<file path="src/rtl/pipa_pulse_conditioner.sv">
// PIPA pulse front-end: synchronises and samples the six accelerometer pulse lines,
// keeps a signed pending count per axis and issues one inc/dec request at a time.
// Optional build macro: PIPA_DROP_ON_FAIL_EN (a both-polarity sample zeroes the axis count).
module pipa_pulse_conditioner #(
  parameter int CNT_W       = 4,
  parameter int SYNC_STAGES = 2
) (
  input  logic             clk,
  input  logic             rst,
  input  logic             PIPAXp,
  input  logic             PIPAXm,
  input  logic             PIPAYp,
  input  logic             PIPAYm,
  input  logic             PIPAZp,
  input  logic             PIPAZm,
  input  logic             PIPSAM,
  input  logic             req_ack,
  input  logic             fail_clr,
  output logic             req_valid,
  output logic [1:0]       req_axis,
  output logic             req_minus,
  output logic [CNT_W-1:0] pend_x,
  output logic [CNT_W-1:0] pend_y,
  output logic [CNT_W-1:0] pend_z,
  output logic [2:0]       pipa_fail,
  output logic [2:0]       pend_ovf
);

  localparam logic signed [CNT_W:0] P_MAX = (CNT_W+1)'((1 << (CNT_W-1)) - 1);
  localparam logic signed [CNT_W:0] P_MIN = (CNT_W+1)'(-(1 << (CNT_W-1)));
  localparam logic [CNT_W:0]        ONE   = (CNT_W+1)'(1);

  typedef enum logic {
    S_IDLE = 1'b0,
    S_REQ  = 1'b1
  } state_t;

  // ---------------------------------------------------------------------------
  // Input synchroniser, one bit pair per axis: {Zm,Zp,Ym,Yp,Xm,Xp}
  // ---------------------------------------------------------------------------
  logic [5:0]                   raw;
  logic [SYNC_STAGES-1:0][5:0]  sync_q;
  logic [5:0]                   syn;

  assign raw = {PIPAZm, PIPAZp, PIPAYm, PIPAYp, PIPAXm, PIPAXp};
  assign syn = sync_q[SYNC_STAGES-1];

  // NOTE: the synchroniser chain is ordinary state, so it takes the async reset too;
  // sequential blocks use non-blocking assignments so every flop sees pre-edge values.
  always_ff @(posedge clk or negedge rst) begin
    if (!rst) begin
      sync_q <= '0;
    end else begin
      sync_q <= {sync_q[SYNC_STAGES-2:0], raw};
    end
  end

  logic [2:0] samp_p;
  logic [2:0] samp_m;
  logic [2:0] both;

  always_comb begin
    samp_p = '0;
    samp_m = '0;
    for (int a = 0; a < 3; a++) begin
      samp_p[a] = PIPSAM & syn[2*a];
      samp_m[a] = PIPSAM & syn[2*a+1];
    end
  end

  assign both = samp_p & samp_m;

  // ---------------------------------------------------------------------------
  // Request state
  // ---------------------------------------------------------------------------
  state_t     state_q, state_d;
  logic [1:0] axis_q, axis_d;
  logic       minus_q, minus_d;
  logic [1:0] last_q, last_d;
  logic       ack_fire;

  assign ack_fire = (state_q == S_REQ) && req_ack;

  // ---------------------------------------------------------------------------
  // Pending counters
  // ---------------------------------------------------------------------------
  logic [2:0][CNT_W-1:0] pend_q, pend_d;
  logic [2:0]            fail_q, fail_d;
  logic [2:0]            ovf_q, ovf_d;
  logic [2:0]            ovf_set;

  // NOTE: every combinational output gets a default before any branch, so no latch is inferred.
  always_comb begin
    logic [CNT_W:0] s_delta;
    logic [CNT_W:0] a_delta;
    logic [CNT_W:0] sum;
    pend_d  = pend_q;
    ovf_set = '0;
    s_delta = '0;
    a_delta = '0;
    sum     = '0;
    for (int a = 0; a < 3; a++) begin
      s_delta = '0;
      if (samp_p[a] && !samp_m[a]) begin
        s_delta = ONE;
      end else if (samp_m[a] && !samp_p[a]) begin
        s_delta = '1;
      end
      // An ack retires one unit of the outstanding request, so it moves the count toward 0.
      a_delta = '0;
      if (ack_fire && (axis_q == 2'(a))) begin
        a_delta = minus_q ? ONE : '1;
      end
      sum = {pend_q[a][CNT_W-1], pend_q[a]} + s_delta + a_delta;
      if ($signed(sum) > P_MAX) begin
        pend_d[a]  = P_MAX[CNT_W-1:0];
        ovf_set[a] = 1'b1;
      end else if ($signed(sum) < P_MIN) begin
        pend_d[a]  = P_MIN[CNT_W-1:0];
        ovf_set[a] = 1'b1;
      end else begin
        pend_d[a] = sum[CNT_W-1:0];
      end
`ifdef PIPA_DROP_ON_FAIL_EN
      if (both[a]) begin
        pend_d[a]  = '0;
        ovf_set[a] = 1'b0;
      end
`endif
    end
  end

  // A new error in the same cycle as fail_clr still lands.
  assign fail_d = (fail_clr ? 3'b000 : fail_q) | both;
  assign ovf_d  = (fail_clr ? 3'b000 : ovf_q)  | ovf_set;

  always_ff @(posedge clk or negedge rst) begin
    if (!rst) begin
      pend_q <= '0;
      fail_q <= '0;
      ovf_q  <= '0;
    end else begin
      pend_q <= pend_d;
      fail_q <= fail_d;
      ovf_q  <= ovf_d;
    end
  end

  // ---------------------------------------------------------------------------
  // Round-robin pick, starting after the last-served axis
  // ---------------------------------------------------------------------------
  function automatic logic [1:0] rr_next(input logic [1:0] a);
    return (a == 2'd2) ? 2'd0 : a + 2'd1;
  endfunction

  logic [2:0] nz;
  logic       found;
  logic [1:0] pick;
  logic [1:0] cand;

  always_comb begin
    for (int a = 0; a < 3; a++) begin
      nz[a] = |pend_q[a];
    end
  end

  always_comb begin
    found = 1'b0;
    pick  = 2'd0;
    cand  = last_q;
    for (int k = 0; k < 3; k++) begin
      cand = rr_next(cand);
      if (!found && nz[cand]) begin
        found = 1'b1;
        pick  = cand;
      end
    end
  end

  // ---------------------------------------------------------------------------
  // Request FSM
  // ---------------------------------------------------------------------------
  always_ff @(posedge clk or negedge rst) begin
    if (!rst) begin
      state_q <= S_IDLE;
      axis_q  <= 2'd0;
      minus_q <= 1'b0;
      last_q  <= 2'd0;
    end else begin
      state_q <= state_d;
      axis_q  <= axis_d;
      minus_q <= minus_d;
      last_q  <= last_d;
    end
  end

  always_comb begin
    state_d = state_q;
    axis_d  = axis_q;
    minus_d = minus_q;
    last_d  = last_q;
    case (state_q)
      S_IDLE: begin
        if (found) begin
          state_d = S_REQ;
          axis_d  = pick;
          minus_d = pend_q[pick][CNT_W-1];
        end
      end
      S_REQ: begin
        // Held until acked even if the count has since crossed zero.
        if (req_ack) begin
          state_d = S_IDLE;
          last_d  = axis_q;
        end
      end
      default: state_d = S_IDLE;
    endcase
  end

  assign req_valid = (state_q == S_REQ);
  assign req_axis  = axis_q;
  assign req_minus = minus_q;
  assign pend_x    = pend_q[0];
  assign pend_y    = pend_q[1];
  assign pend_z    = pend_q[2];
  assign pipa_fail = fail_q;
  assign pend_ovf  = ovf_q;

endmodule

</file>
<file path="config.mk">
export PLATFORM = asap7
export DESIGN_NAME = pipa_pulse_conditioner
export DESIGN_NICKNAME = d
export VERILOG_FILES = /design/src/rtl/pipa_pulse_conditioner.sv
export SDC_FILE = /design/constraint.sdc
export NUM_CORES = 1
export LEC_CHECK = 0
export BUFFER_PORTS_ARGS = -buffer_cell BUFx4_ASAP7_75t_R
export CAP_MARGIN = 0
export CORE_MARGIN = 1
export CORE_UTILIZATION = 50
export CORNER = BC
export DETAILED_ROUTE_END_ITERATION = 10
export GPL_TIMING_DRIVEN = 1
export MAX_ROUTING_LAYER = M5
export PLACE_DENSITY = 0.82
export SLEW_MARGIN = 20
export SYNTH_ARGS = -nofsm -noshare
export SYNTH_HDL_FRONTEND = slang
export SYNTH_SLANG_ARGS = --single-unit
</file>
<file path="constraint.sdc">
# times in ps, capacitances in fF
create_clock -name clk -period 660 [get_ports clk]
set_clock_uncertainty 5 [all_clocks]
set_input_delay 99 -clock clk [delete_from_list [all_inputs] [get_ports clk]]
set_output_delay 99 -clock clk [all_outputs]
set_load 2 [all_outputs]
</file>
# --- After elaboration in Yosys (flattened, before gate mapping) ---
# Cells that the tools add are included.
totals:
  reg_bits: 36
  latchBits: 0
  ramBits: 0
  rom_bits: 0
  out_inout_bits: 22
  mem_count: 0
op_classes:
  n_addsub: 9
  mul: 0
  div: 0
  magnitude_cmp: 10
  n_eq_ne: 5
  shift: 0
  muxes: 44
  n_bitwise: 10
  reduce_logical: 26
ops:
  columns: ["cell", "count"]
  rows:
  - ["$mux 5", 10]
  - ["$add 5x5->5", 6]
  - ["$mux 4", 7]
  - ["$gt 5x4->1 const B", 3]
  - ["$lt 5x4->1 const B", 3]
  - ["$mux 1", 14]
  - ["$logic_and 1x1->1", 12]
  - ["$lt 2x3->1 const B", 4]
  - ["$mux 2", 6]
  - ["$reduce_or 4->1", 3]
  - ["$bmux 4 s2", 1]
  - ["$eq 2x2->1 const B", 4]
  - ["$logic_not 1->1", 8]
  - ["$add 2x1->2 const B", 3]
  - ["$and 1x1->1", 6]
  - ["$bmux 1 s2", 3]
  - ["$mux 3", 2]
  - ["$or 3x3->3", 2]
  - ["$reduce_and 2->1", 2]
  - ["$and 3x3->3", 1]
  - ["$eq 2x1->1 const B", 1]
  - ["$logic_not 2->1", 1]
  - ["$pmux 1 s2", 1]
  - ["$not 1->1", 1]

# --- Depth between registers and ports, before layout ---
# Gate-level depths: netlist of the first run.
depth:
  depth_word: 13
  depth_mapped: 13
  depth_no_buf: 12

# --- Least setup slack after synthesis of the first run ---
# Ideal clock, no wire load.
synth_timing:
  path_kind: "input -> register"
  startpoint: "in req_ack"
  endpoint: "reg pend_q (netlist bit pend_z[0])"
  arrival_time_ps: 372.0
  required_ps: 640.2
  setup_slack_ps: 268.3
  path_stages: 12
  path_buffers: 1
  path_cell_list: "BUFx2 AND4x1 INVx1 FAx1 NAND2x1 INVx1 FAx1 XNOR2x2 XNOR2x2 XNOR2x2 NAND2x1 AO21x1"
synth_rtl:
  columns: ["element", "line", "text"]
  rows:
  - ["start, declared", "17", "input logic req_ack,"]
  - ["end signal, assigned", "143", "pend_q <= pend_d;"]
  - ["end, declared", "87", "logic [2:0][CNT_W-1:0] pend_q, pend_d;"]

# --- Worst setup path after layout of the first run ---
layout_timing:
  startpoint: "in PIPSAM"
  endpoint: "reg ovf_q[1] (netlist: pend_ovf[1])"
layout_via:
  elab_chain_len: 11
layout_rtl:
  columns: ["element", "line", "text"]
  rows:
  - ["start, declared", "16", "input logic PIPSAM,"]
  - ["$and 1x1->1", "66", "samp_p[a] = PIPSAM & syn[2*a];"]
  - ["$logic_not 1->1", "106", "end else if (samp_m[a] && !samp_p[a]) begin"]
  - ["$logic_and 1x1->1", "106", null]
  - ["$mux 5", "106", null]
  - ["$mux 5 *", "104", "if (samp_p[a] && !samp_m[a]) begin"]
  - ["$add 5x5->5 * (2 in a row)", "114", "sum = {pend_q[a][CNT_W-1], pend_q[a]} + s_delta + a_delta;"]
  - ["$lt 5x4->1", "118", "end else if ($signed(sum) < P_MIN) begin"]
  - ["$mux 1", "118", null]
  - ["$mux 1 *", "115", "if ($signed(sum) > P_MAX) begin"]
  - ["$or 3x3->3 *", "135", "assign ovf_d = (fail_clr ? 3'b000 : ovf_q) | ovf_set;"]
  - ["net ovf_d[1]", "89", "logic [2:0] ovf_q, ovf_d;"]
  - ["end signal, assigned", "145", "ovf_q <= ovf_d;"]
  - ["end, declared", "89", null]
# Mark *: on every way through the listed nets, which the timed path passes. The rest lies on a longest branch.
# A chain may end at the register's enable or synchronous reset.

==> impl_summary.log, run 1 <==
[metrics] run status: finished clean
[metrics] total power of the final layout: approximately 0.52 mW
[metrics] area growth from synthesis to layout: 22.6%
[metrics] adder-cell share of the synthesized area: 0.114
[metrics] Synth async-reset ratio: 1.00
[metrics] residual overflow from global routing: 0
[metrics] max-capacitance violation count: 0
[metrics] startpoint class of the critical path: primary input
[metrics] r2r startpoint: req_axis[1]$_DFFE_PN0P_
[metrics] biggest area consumer among synthesized cells: DFFASRHQNx1_ASAP7_75t_R
[metrics] CP startpoint: PIPSAM
[metrics] number of global-route vias before repair: 1866
[metrics] via count of the routed design: between 1500 and 2000
[metrics] final count of pins violating max slew: 0
[metrics] number of instances in the placed design: 329
[metrics] fmax: roughly 2600 MHz
[metrics] clock tree from TritonCTS: built
[metrics] post-CTS setup buffer count: 0
[metrics] total die area: between 90 and 100 sq um
[metrics] biggest fanout along the worst timing path: 9
[metrics] capturing element type of the critical path: register
[metrics] WL final: 487 um
[metrics] startpoint-to-endpoint class of the critical path: in -> reg
[metrics] first-pass GRT wire length: roughly 830 um
[metrics] Mapped Cells: 210
[metrics] simple-gate share of the synthesized area: 0.124
[metrics] boundary pin count: 33
[metrics] source-to-sink clock delay at the later pin of the worst-skew pair: around 38 ps
[metrics] height of the die: 9.89 um
[metrics] Leak Pwr: 20.1 nW
[metrics] number of distinct standard cells referenced by the synthesized netlist: 37
[metrics] required time reported for the critical path endpoint: 680 ps
[metrics] Period Utilization, post-route: 0.572
[metrics] per-cell via count in the routed design: about 5.8
[metrics] number of resized instances in the post-cts repair step: 0
[metrics] clock-pin slew of the registers on the worst-case setup and hold paths: 26 ps
[metrics] count of input and output buffers: 32
[metrics] number of failing hold endpoints at the final stage: 0
[metrics] primary flip-flop cell chosen by synthesis mapping: DFFASRHQNx1_ASAP7_75t_R
[metrics] synthesized-area fraction occupied by ao, oa, aoi and oai cells: 0.116
[metrics] Hold Crit Class: reg -> reg
[metrics] cell at the root of the clock tree: BUFx2_ASAP7_75t_R
[metrics] starting utilization of the core area: 0.526
[metrics] total number of H-tree levels: 2
[metrics] register bit total from synthesis: 36
[metrics] CP top delay family: adder cells
[metrics] CP max-delay cell: FAx1_ASAP7_75t_R
[metrics] number of core rows: 28
[metrics] Routed wire per std cell: 1.45 um
[metrics] Non-Filler Instances: 337
[metrics] number of remaining DRC errors: 0
[metrics] count of antenna-violating nets left after detailed routing: 0
[metrics] Initial DRC Count: 37
[metrics] netlist area before placement: 31.1 sq um
[metrics] Clock Sink Count: 36
[metrics] commonest non-fill, non-tap cell in the layout: INVx1_ASAP7_75t_R
[metrics] min Tclk post-route: 378 ps
[metrics] placeable core region: approximately 60 sq um
[metrics] fraction of final layout cells sized beyond drive strength 1: 0.320
[metrics] Slowest Stage Delay on Critical Path: ~66 ps
[metrics] actual transition at the worst max-transition pin: 82.6 ps
[metrics] final weighted congestion in routability-driven placement: 0.618
[metrics] Seq/Total Area, Yosys: 0.439
[metrics] Yosys top cell area share: 0.439
[metrics] Pwr Density: about 14000 nW/um^2
[metrics] Min-Delay Startpoint: sync_q[1]$_DFF_PN0_
[metrics] half-perimeter wire length of the detailed placement result: approximately 400 um
[metrics] setup-violating endpoint count in the final report: 0
[metrics] VDD IR-drop max: 2.17 mV
[metrics] total iterations of the first detailed-routing run: 4
[metrics] Final nets: 302
[metrics] number of buffers inserted by hold repair at cts: 0
[metrics] worst slew margin relative to its limit: 0.742
[metrics] mean cell area of the mapped netlist: 0.148 sq um
[metrics] all-layer global routing usage: 0.0853
[metrics] leading cell types by total area after synthesis: DFFASRHQNx1_ASAP7_75t_R (44%), INVx1_ASAP7_75t_R (7.3%), FAx1_ASAP7_75t_R (7.2%)
[metrics] number of diodes added for antenna fixing: 0
[metrics] maximum number of pins on one net before global-route repair: 37
[metrics] Bufs on Longest Clock Path: 2
[metrics] chain of cells forming the critical path: BUFx4 > INVx1 > OR3x4 > FAx1 > NAND2x1 > FAx1 > INVx1 > FAx1 > INVx1 > AO21x1 > AO22x2
[metrics] Synth Warn #: 1
[metrics] Sum Neg Setup Slack: 0 ps
[metrics] Die Wd: 9.89 um
[metrics] arrival time of the worst setup path: 398 ps
[metrics] RSZ-0062 raised after global routing: no
[metrics] number of clock buffers inserted by TritonCTS: 5
[metrics] Worst Path Buf+Inv: 4
[metrics] commonest non-fill, non-tap cells in the layout: INVx1_ASAP7_75t_R (52), DFFASRHQNx1_ASAP7_75t_R (36), TIEHIx1_ASAP7_75t_R (36)
[metrics] largest family of logic cells by synthesized area: simple AND/OR/NAND/NOR gates
[metrics] synthesized-area fraction occupied by xor and xnor cells: 0.109
layer usage:
metal,vias to the layer above,global-route usage,wire (um)
M5,0,0.0211,16
M7,-,-,0
M4,20,0.0186,33
M1,732,-,-
M3,98,0.132,245
M6,0,-,0
M2,1089,0.149,191
flip-flops by register name (all words and copies together) (netlist names):
signal     count
syn            6
sync_q         6
pend_x         4
pend_y         4
pend_z         4
pend_ovf       3
pipa_fail      3
last_q         2
req_axis       2
req_minus      1
req_valid      1
final timing paths:
check | depth (start not counted) | to | slack (ps)
max in group asynchronous | 1 | pend_y[3]$_DFF_PN0_ | 568
min in group asynchronous | 1 | pend_x[2]$_DFF_PN0_ | 62
min | 1 | syn[1]$_DFF_PN0_ | 24
max reg2reg | 12 | pend_z[0]$_DFF_PN0_ | 284
min reg2reg | 1 | syn[1]$_DFF_PN0_ | 24
max | 11 | pend_ovf[1]$_DFF_PN0_ | 282
cell type report:
cell class,instances,area [sq um]
tap,56,1.63
sequential,36,13.6
clock buffer,7,0.831
tie,36,1.57
multi-input combinational,112,14.4
timing repair buffer,32,3.27
fill,302,21.1
clock inverter,1,0.102
inverter,57,2.67
logic make-up after synthesis:
| kind of cell | Yosys count |
|---|---|
| buffers and inverters | 61 |
| AND/OR/NAND/NOR | 38 |
| flip-flops | 36 |
| AO/OA/AOI/OAI | 32 |
| XOR/XNOR | 21 |
| adder cells (fa/ha/maj) | 21 |
| other | 1 |
metrics by stage:
stage	cell area, sq um	utilization	setup slack [ps]	hold WS (ps)
floorplan	32.6	-	268	25.8
global placement	37.2	0.629	251	25.9
detailed placement	37.2	0.629	244	26.2
CTS	38.1	0.644	283	24.6
global route	38.1	0.644	272	24.7
finish	38.1	0.644	282	24.4
synthesized netlist by cell type, drive strengths merged, types with 3 or more instances:
library cell and n:
AO22 3, OAI21 3, DFFASRHQN 36, AO21 12, OR3 4, BUF 4, AND4 5, OA21 3
XNOR2 14, OA211 3, AND3 7, XOR2 7, AO32 3, MAJ 10, AOI21 3, NAND2 13
FA 11, INV 57
worst register-to-register path: cells and delay by family (launching register included):
family,cells,stage delay (ps)
compound gates,1,17
buf+inv,3,53
flops,1,64
xor+xnor,3,81
fa+ha+maj,2,76
simple gates,3,69
where the power goes:
part | total [mW] | internal [mW] | switching [mW]
Sequential | 0.151 | 0.117 | 0.0337
Clock | 0.0607 | 0.0320 | 0.0287
Combinational | 0.312 | 0.171 | 0.141
Total | 0.524 | 0.320 | 0.204
No activity file was read; power rests on OpenSTA's default activity.
==> inputs of run 2 (changes only) <==
--- a/config.mk
+++ b/config.mk
@@ -13,7 +13,7 @@
 export DETAILED_ROUTE_END_ITERATION = 10
 export GPL_TIMING_DRIVEN = 1
 export MAX_ROUTING_LAYER = M5
-export PLACE_DENSITY = 0.82
+export PLACE_DENSITY = 0.85
 export SLEW_MARGIN = 20
 export SYNTH_ARGS = -nofsm -noshare
 export SYNTH_HDL_FRONTEND = slang
==> constraint.sdc (replaced) <==
# times in ps, capacitances in fF
create_clock -name clk -period 310 [get_ports clk]
set_clock_uncertainty 5 [all_clocks]
set_input_delay 46.5 -clock clk [delete_from_list [all_inputs] [get_ports clk]]
set_output_delay 46.5 -clock clk [all_outputs]
set_load 2 [all_outputs]
==> run 2 against run 1 <==
  * The flow now finishes with violations (negative setup slack)
  * Non-clock buffer count grew 42
  * Cell count grew 12%
  * Global-route usage rose by 1.8 points
  * Clock power is 63% higher
  * Total power grew 130%
  * Sequential power increased by 110%
  * Worst hold slack worse by 17 ps
  * Setup slack lost 300 ps
  * Utilization grew 5.7 points
  * Critical path type is now reg -> reg
==> impl_summary.log, run 2 (same netlist as run 1, synthesis figures left out) <==
[metrics] placeable core region: 59.2 sq um (unchanged)
[metrics] min Tclk post-route: ~330 ps
[metrics] Hold Crit Class: in -> async
[metrics] boundary pin count: 33 (unchanged)
[metrics] starting utilization of the core area: 0.526 (unchanged)
[metrics] Initial DRC Count: 55 (+49%)
[metrics] per-cell via count in the routed design: 5.77 (+0.20%)
[metrics] Pwr Density: 28700 nW/um^2 (+110%)
[metrics] number of core rows: 28 (unchanged)
[metrics] CP max-delay cell: DFFASRHQNx1_ASAP7_75t_R
[metrics] count of input and output buffers: 32 (unchanged)
[metrics] CP top delay family: XOR/XNOR gates
[metrics] first-pass GRT wire length: 987 um (+19%)
[metrics] setup-violating endpoint count in the final report: 10 (+10)
[metrics] commonest non-fill, non-tap cell in the layout: INVx1_ASAP7_75t_R
[metrics] cell at the root of the clock tree: BUFx2_ASAP7_75t_R
[metrics] total iterations of the first detailed-routing run: 4 (unchanged)
[metrics] actual transition at the worst max-transition pin: 69.0 ps (-13.5 ps)
[metrics] FILL cells: 275 (-8.9%)
[metrics] Leak Pwr: 23.1 nW (+15%)
[metrics] number of diodes added for antenna fixing: 0 (unchanged)
[metrics] number of instances in the placed design: 359 (+9.1%)
[metrics] final count of pins violating max slew: 0 (unchanged)
[metrics] clock tree from TritonCTS: built
[metrics] Bufs on Longest Clock Path: 2 (unchanged)
[metrics] area growth from synthesis to layout: 33.5%
[metrics] final weighted congestion in routability-driven placement: 0.650 (+5.2%)
[metrics] startpoint-to-endpoint class of the critical path: reg -> reg
[metrics] startpoint class of the critical path: register
[metrics] Final nets: 344 (+14%)
[metrics] Period Utilization, post-route: 1.07
[metrics] Worst Path Buf+Inv: 3 (-1)
[metrics] half-perimeter wire length of the detailed placement result: 470 um (+16%)
[metrics] all-layer global routing usage: 0.103 (+0.0180)
[metrics] run status: finished, violations left
[metrics] violated checks: negative setup slack
[metrics] VDD IR-drop max: 5.11 mV (+140%)
[metrics] fmax: 3030 MHz
[metrics] source-to-sink clock delay at the later pin of the worst-skew pair: 41 ps (+2 ps)
[metrics] height of the die: 9.89 um (unchanged)
[metrics] Die Wd: 9.89 um (unchanged)
[metrics] worst slew margin relative to its limit: 0.784 (+0.0422)
[metrics] RSZ-0062 raised after global routing: yes
[metrics] maximum number of pins on one net before global-route repair: 37 (unchanged)
[metrics] via count of the routed design: 2185 (+13%)
[metrics] chain of cells forming the critical path: INVx5 > AND4x2 > INVx3 > FAx1 > NAND2x1 > INVx1 > FAx1 > XNOR2x2 > XNOR2x2 > XNOR2x2 > NAND2x1 > AO21x1
[metrics] number of clock buffers inserted by TritonCTS: 5 (unchanged)
[metrics] capturing element type of the critical path: register
[metrics] clock-pin slew of the registers on the worst-case setup and hold paths: 30 ps (+4 ps)
[metrics] final hold slack: 7.20 ps (-17.2 ps)
[metrics] biggest fanout along the worst timing path: 3 (-6)
[metrics] Routed wire per std cell: 1.58 um (+9.4%)
[metrics] total number of H-tree levels: 2 (unchanged)
[metrics] arrival time of the worst setup path: 353 ps (-44 ps)
[metrics] most frequent CP cell: XNOR2x2_ASAP7_75t_R
[metrics] Slowest Stage Delay on Critical Path: 57 ps (-8 ps)
[metrics] number of failing hold endpoints at the final stage: 0 (unchanged)
[metrics] commonest non-fill, non-tap cells in the layout: INVx1_ASAP7_75t_R (50), DFFASRHQNx1_ASAP7_75t_R (36), TIEHIx1_ASAP7_75t_R (36)
[metrics] fraction of the core area covered by cells at the end of the flow: 0.702 (+0.0574)
[metrics] worst setup slack after layout: -20.5 ps (-303 ps)
[metrics] count of antenna-violating nets left after detailed routing: 0 (unchanged)
[metrics] required time reported for the critical path endpoint: 333 ps (-347 ps)
[metrics] residual overflow from global routing: 0 (unchanged)
[metrics] max-capacitance violation count: 0 (unchanged)
[metrics] total die area: 97.8 sq um (unchanged)
[metrics] number of remaining DRC errors: 0 (unchanged)
[metrics] Clock Sink Count: 36 (unchanged)
[metrics] fraction of final layout cells sized beyond drive strength 1: 0.421 (+0.101)
[metrics] number of global-route vias before repair: 2091 (+12%)
[metrics] WL final: 599 um (+23%)
[metrics] Non-Filler Instances: 379 (+12%)
==> run 2: worst paths after layout <==
kind / start / slack, ps / cells past startpoint / endpoint
hold / removal: rst / 7 / 1 / sync_q[1]$_DFF_PN0_
setup reg to reg: req_valid$_DFF_PN0_ / -20 / 12 / pend_z[2]$_DFF_PN0_
setup / recovery: req_valid$_DFF_PN0_ / -20 / 12 / pend_z[2]$_DFF_PN0_
max in group asynchronous: rst / 271 / 1 / pend_y[3]$_DFF_PN0_
min in group clk: PIPAYp / 14 / 2 / sync_q[2]$_DFF_PN0_
hold reg to reg: sync_q[3]$_DFF_PN0_ / 23 / 1 / syn[3]$_DFF_PN0_
==> run 2: metrics by stage <==
step                power, mW  setup TNS [ps]  setup slack, ps  instance area (sq um)
floorplan               0.866            -152            -29.5                   32.7
global placement         1.06            -106            -15.0                   39.9
detailed placement       1.07            -140            -19.5                   39.9
CTS                      1.18            -137            -18.4                   40.8
global route             1.23            -232            -30.1                   41.5
finish                   1.19            -133            -20.5                   41.5
==> run 2: area by class of cell <==
class                      count  area [sq um]  area share
sequential                    36          13.6       0.329
multi-input combinational    112          14.4       0.347
inverter                      57          2.71      0.0653
clock buffer                   5         0.365     0.00878
tie                           36          1.57      0.0379
timing repair buffer          74          6.91       0.166
clock inverter                 3         0.277     0.00667
tap                           56          1.63      0.0393
==> run 2: metal layers <==
metal	vias to the layer above	track usage	routed length, um
M1	819	-	-
M2	1196	0.167	199
M3	145	0.170	318
M4	25	0.0227	59
M5	0	0.0258	22
M6	0	-	0
M7	-	-	0
==> run 2: timing repair <==
action,CTS,global route
endpoints found under the hold margin,0,6
setup buffers,3,3
hold buffers,0,6
resized for setup,0,0
pin swaps,7,5
endpoints found under the setup margin,10,12
==> run 2: where the power goes <==
group          internal [mW]  switching, mW  leakage [nW]  total, mW
combinational          0.443          0.338          18.4      0.780
sequential             0.250         0.0630          4.27      0.313
clock                 0.0292         0.0696         0.429     0.0988
total                  0.722          0.470          23.1       1.19
==> inputs of run 3 (changes only) <==
--- a/config.mk
+++ b/config.mk
@@ -5,6 +5,7 @@
 export SDC_FILE = /design/constraint.sdc
 export NUM_CORES = 1
 export LEC_CHECK = 0
+export ABC_CLOCK_PERIOD_IN_PS = 305
 export BUFFER_PORTS_ARGS = -buffer_cell BUFx4_ASAP7_75t_R
 export CAP_MARGIN = 0
 export CORE_MARGIN = 1
@@ -13,7 +14,7 @@
 export DETAILED_ROUTE_END_ITERATION = 10
 export GPL_TIMING_DRIVEN = 1
 export MAX_ROUTING_LAYER = M5
-export PLACE_DENSITY = 0.85
+export PLACE_DENSITY = 0.82
 export SLEW_MARGIN = 20
 export SYNTH_ARGS = -nofsm -noshare
 export SYNTH_HDL_FRONTEND = slang
==> constraint.sdc (replaced) <==
# times in ps, capacitances in fF
create_clock -name clk -period 305 [get_ports clk]
set_clock_uncertainty 5 [all_clocks]
set_input_delay 45.75 -clock clk [delete_from_list [all_inputs] [get_ports clk]]
set_output_delay 45.75 -clock clk [all_outputs]
set_load 2 [all_outputs]
==> run 3 against run 2 <==
  * The flow still finishes with violations (negative setup slack)
  * Utilization is 0.37 points higher
  * Sequential power about the same
  * Critical path depth stayed put
  * Critical path type unchanged
==> impl_summary.log, run 3 (same netlist as run 1, synthesis figures left out) <==
[metrics] fmax: 3070 MHz (+1.3%)
[metrics] Final nets: 344 (unchanged)
[metrics] chain of cells forming the critical path: INVx5 > AND4x2 > INVx3 > FAx1 > NAND2x1 > INVx1 > FAx1 > XNOR2x2 > XNOR2x2 > XNOR2x2 > XNOR2x1 > AO21x1
[metrics] Routed wire per std cell: 1.49 um (-5.8%)
[metrics] Pwr Density: 29700 nW/um^2 (+3.3%)
[metrics] Worst Path Buf+Inv: 3 (unchanged)
[metrics] number of core rows: 28 (unchanged)
[metrics] Period Utilization, post-route: 1.07 (+0.00349)
[metrics] number of instances in the placed design: 358 (-0.28%)
[metrics] startpoint class of the critical path: register
[metrics] half-perimeter wire length of the detailed placement result: 464 um (-1.3%)
[metrics] VDD IR-drop max: 6.17 mV (+21%)
[metrics] arrival time of the worst setup path: 348 ps (-6 ps)
[metrics] highest layer used for signal routing: M5
[metrics] FILL cells: 307 (+12%)
[metrics] capturing element type of the critical path: register
[metrics] Non-Filler Instances: 379 (unchanged)
[metrics] commonest non-fill, non-tap cell in the layout: INVx1_ASAP7_75t_R
[metrics] worst slew margin relative to its limit: 0.796 (+0.0115)
[metrics] total M4 wirelength after detailed routing: 44 um (-25%)
[metrics] source-to-sink clock delay at the later pin of the worst-skew pair: 39 ps (-2 ps)
[metrics] via count of the routed design: 2093 (-4.2%)
[metrics] cell at the root of the clock tree: BUFx2_ASAP7_75t_R
[metrics] Sum Neg Setup Slack: -141 ps (-7.72 ps)
[metrics] count of input and output buffers: 32 (unchanged)
[metrics] biggest fanout along the worst timing path: 3 (unchanged)
[metrics] Slowest Stage Delay on Critical Path: 56 ps (about the same)
[metrics] number of remaining DRC errors: 0 (unchanged)
[metrics] Final Instance Area: 41.8 sq um (+0.53%)
[metrics] worst setup slack after layout: -21.2 ps (-0.735 ps)
[metrics] Hold Crit Class: in -> async
[metrics] maximum number of pins on one net before global-route repair: 37 (unchanged)
[metrics] area growth from synthesis to layout: 34.2%
[metrics] starting utilization of the core area: 0.526 (unchanged)
[metrics] max-capacitance violation count: 0 (unchanged)
[metrics] Initial DRC Count: 37 (-33%)
[metrics] Bufs on Longest Clock Path: 2 (unchanged)
[metrics] clock-pin slew of the registers on the worst-case setup and hold paths: 27 ps (-3 ps)
[metrics] area used by multi-input combinational logic: 14.4 sq um (unchanged)
[metrics] first-pass GRT wire length: 941 um (-4.7%)
[metrics] RSZ-0062 raised after global routing: yes
[metrics] number of diodes added for antenna fixing: 0 (unchanged)
[metrics] number of global-route vias before repair: 2080 (-0.53%)
[metrics] final hold slack: 8.35 ps (+1.15 ps)
[metrics] wire length on M3: 302 um (-5.0%)
[metrics] area post-placement: 39.8 sq um (-0.33%)
[metrics] r2r startpoint: req_valid$_DFF_PN0_
[metrics] number of failing hold endpoints at the final stage: 0 (unchanged)
[metrics] Clock Sink Count: 36 (unchanged)
[metrics] total number of H-tree levels: 2 (unchanged)
[metrics] commonest non-fill, non-tap cells in the layout: INVx1_ASAP7_75t_R (47), DFFASRHQNx1_ASAP7_75t_R (36), TIEHIx1_ASAP7_75t_R (36)
[metrics] WL final: 564 um (-5.8%)
[metrics] CP max-delay cell: DFFASRHQNx1_ASAP7_75t_R
[metrics] Leak Pwr: 23.4 nW (+1.1%)
[metrics] required time reported for the critical path endpoint: 326 ps (-6 ps)
[metrics] number of clock buffers inserted by TritonCTS: 5 (unchanged)
[metrics] final weighted congestion in routability-driven placement: 0.596 (-8.3%)
[metrics] final count of pins violating max slew: 0 (unchanged)
[metrics] CP top delay family: XOR/XNOR gates
[metrics] placeable core region: 59.2 sq um (unchanged)
[metrics] Die Wd: 9.89 um (unchanged)
[metrics] fraction of final layout cells sized beyond drive strength 1: 0.430 (+0.00929)
[metrics] boundary pin count: 33 (unchanged)
[metrics] clock tree from TritonCTS: built
[metrics] post-route M2 wirelength: 200 um (+0.50%)
[metrics] run status: finished, violations left
[metrics] total iterations of the first detailed-routing run: 4 (unchanged)
[metrics] count of antenna-violating nets left after detailed routing: 0 (unchanged)
[metrics] violated checks: negative setup slack
[metrics] all-layer global routing usage: 0.0978 (-0.00551)
[metrics] per-cell via count in the routed design: 5.52 (-4.2%)
[metrics] actual transition at the worst max-transition pin: 65.4 ps (-3.69 ps)
[metrics] total die area: 97.8 sq um (unchanged)
[metrics] residual overflow from global routing: 0 (unchanged)
[metrics] sequential standard cell area: 13.6 sq um (unchanged)
[metrics] CP startpoint: req_valid$_DFF_PN0_
[metrics] setup-violating endpoint count in the final report: 11 (+1)
[metrics] min Tclk post-route: 326 ps (-4.27 ps)
[metrics] startpoint-to-endpoint class of the critical path: reg -> reg
[metrics] height of the die: 9.89 um (unchanged)
[metrics] most frequent CP cell: XNOR2x2_ASAP7_75t_R
## run 3: power breakdown
part | switching, mW | leakage, nW | internal [mW]
logic | 0.346 | 18.5 | 0.464
registers | 0.0618 | 4.27 | 0.254
clock network | 0.0638 | 0.560 | 0.0483
## run 3: stage by stage
stage	worst slack, ps	util	power [mW]
6_report	-21.2	0.705	1.24
5_1_grt	-31.0	0.705	1.28
4_1_cts	-22.2	0.692	1.22
3_5_place_dp	-23.0	0.672	1.09
3_3_place_gp	-17.9	0.672	1.07
2_1_floorplan	-34.5	-	0.881
## run 3: final timing paths
| path | to | slack, ps | depth (start not counted) |
|---|---|---|---|
| setup / recovery | pend_ovf[2]$_DFF_PN0_ | -21 | 12 |
| hold / removal | pend_x[2]$_DFF_PN0_ | 8 | 1 |
| setup reg to reg | pend_ovf[2]$_DFF_PN0_ | -21 | 12 |
| hold reg to reg | syn[5]$_DFF_PN0_ | 25 | 1 |
| max in group asynchronous | pend_ovf[2]$_DFF_PN0_ | 267 | 1 |
| min in group clk | sync_q[4]$_DFF_PN0_ | 14 | 2 |
## run 3: cell type report
class | instances | share of cell area
timing repair buffer | 74 | 0.167
multi-input combinational | 112 | 0.345
inverter | 57 | 0.0660
clock buffer | 6 | 0.0143
clock inverter | 2 | 0.00384
tap | 56 | 0.0391
sequential | 36 | 0.327
tie | 36 | 0.0377
## run 3: timing repair
action / CTS / global route
pin swaps: 12 / 10
hold endpoints to repair: 0 / 6
endpoints found under the setup margin: 10 / 13
setup buffers: 3 / 4
hold buffers: 0 / 6
gates resized for setup: 4 / 0
## run 3: metal layers
| metal | global-route usage | vias to the layer above |
|---|---|---|
| M7 | - | - |
| M5 | 0.0211 | 0 |
| M4 | 0.0240 | 25 |
| M3 | 0.161 | 96 |
| M2 | 0.159 | 1154 |
| M1 | - | 818 |
| M6 | - | 0 |
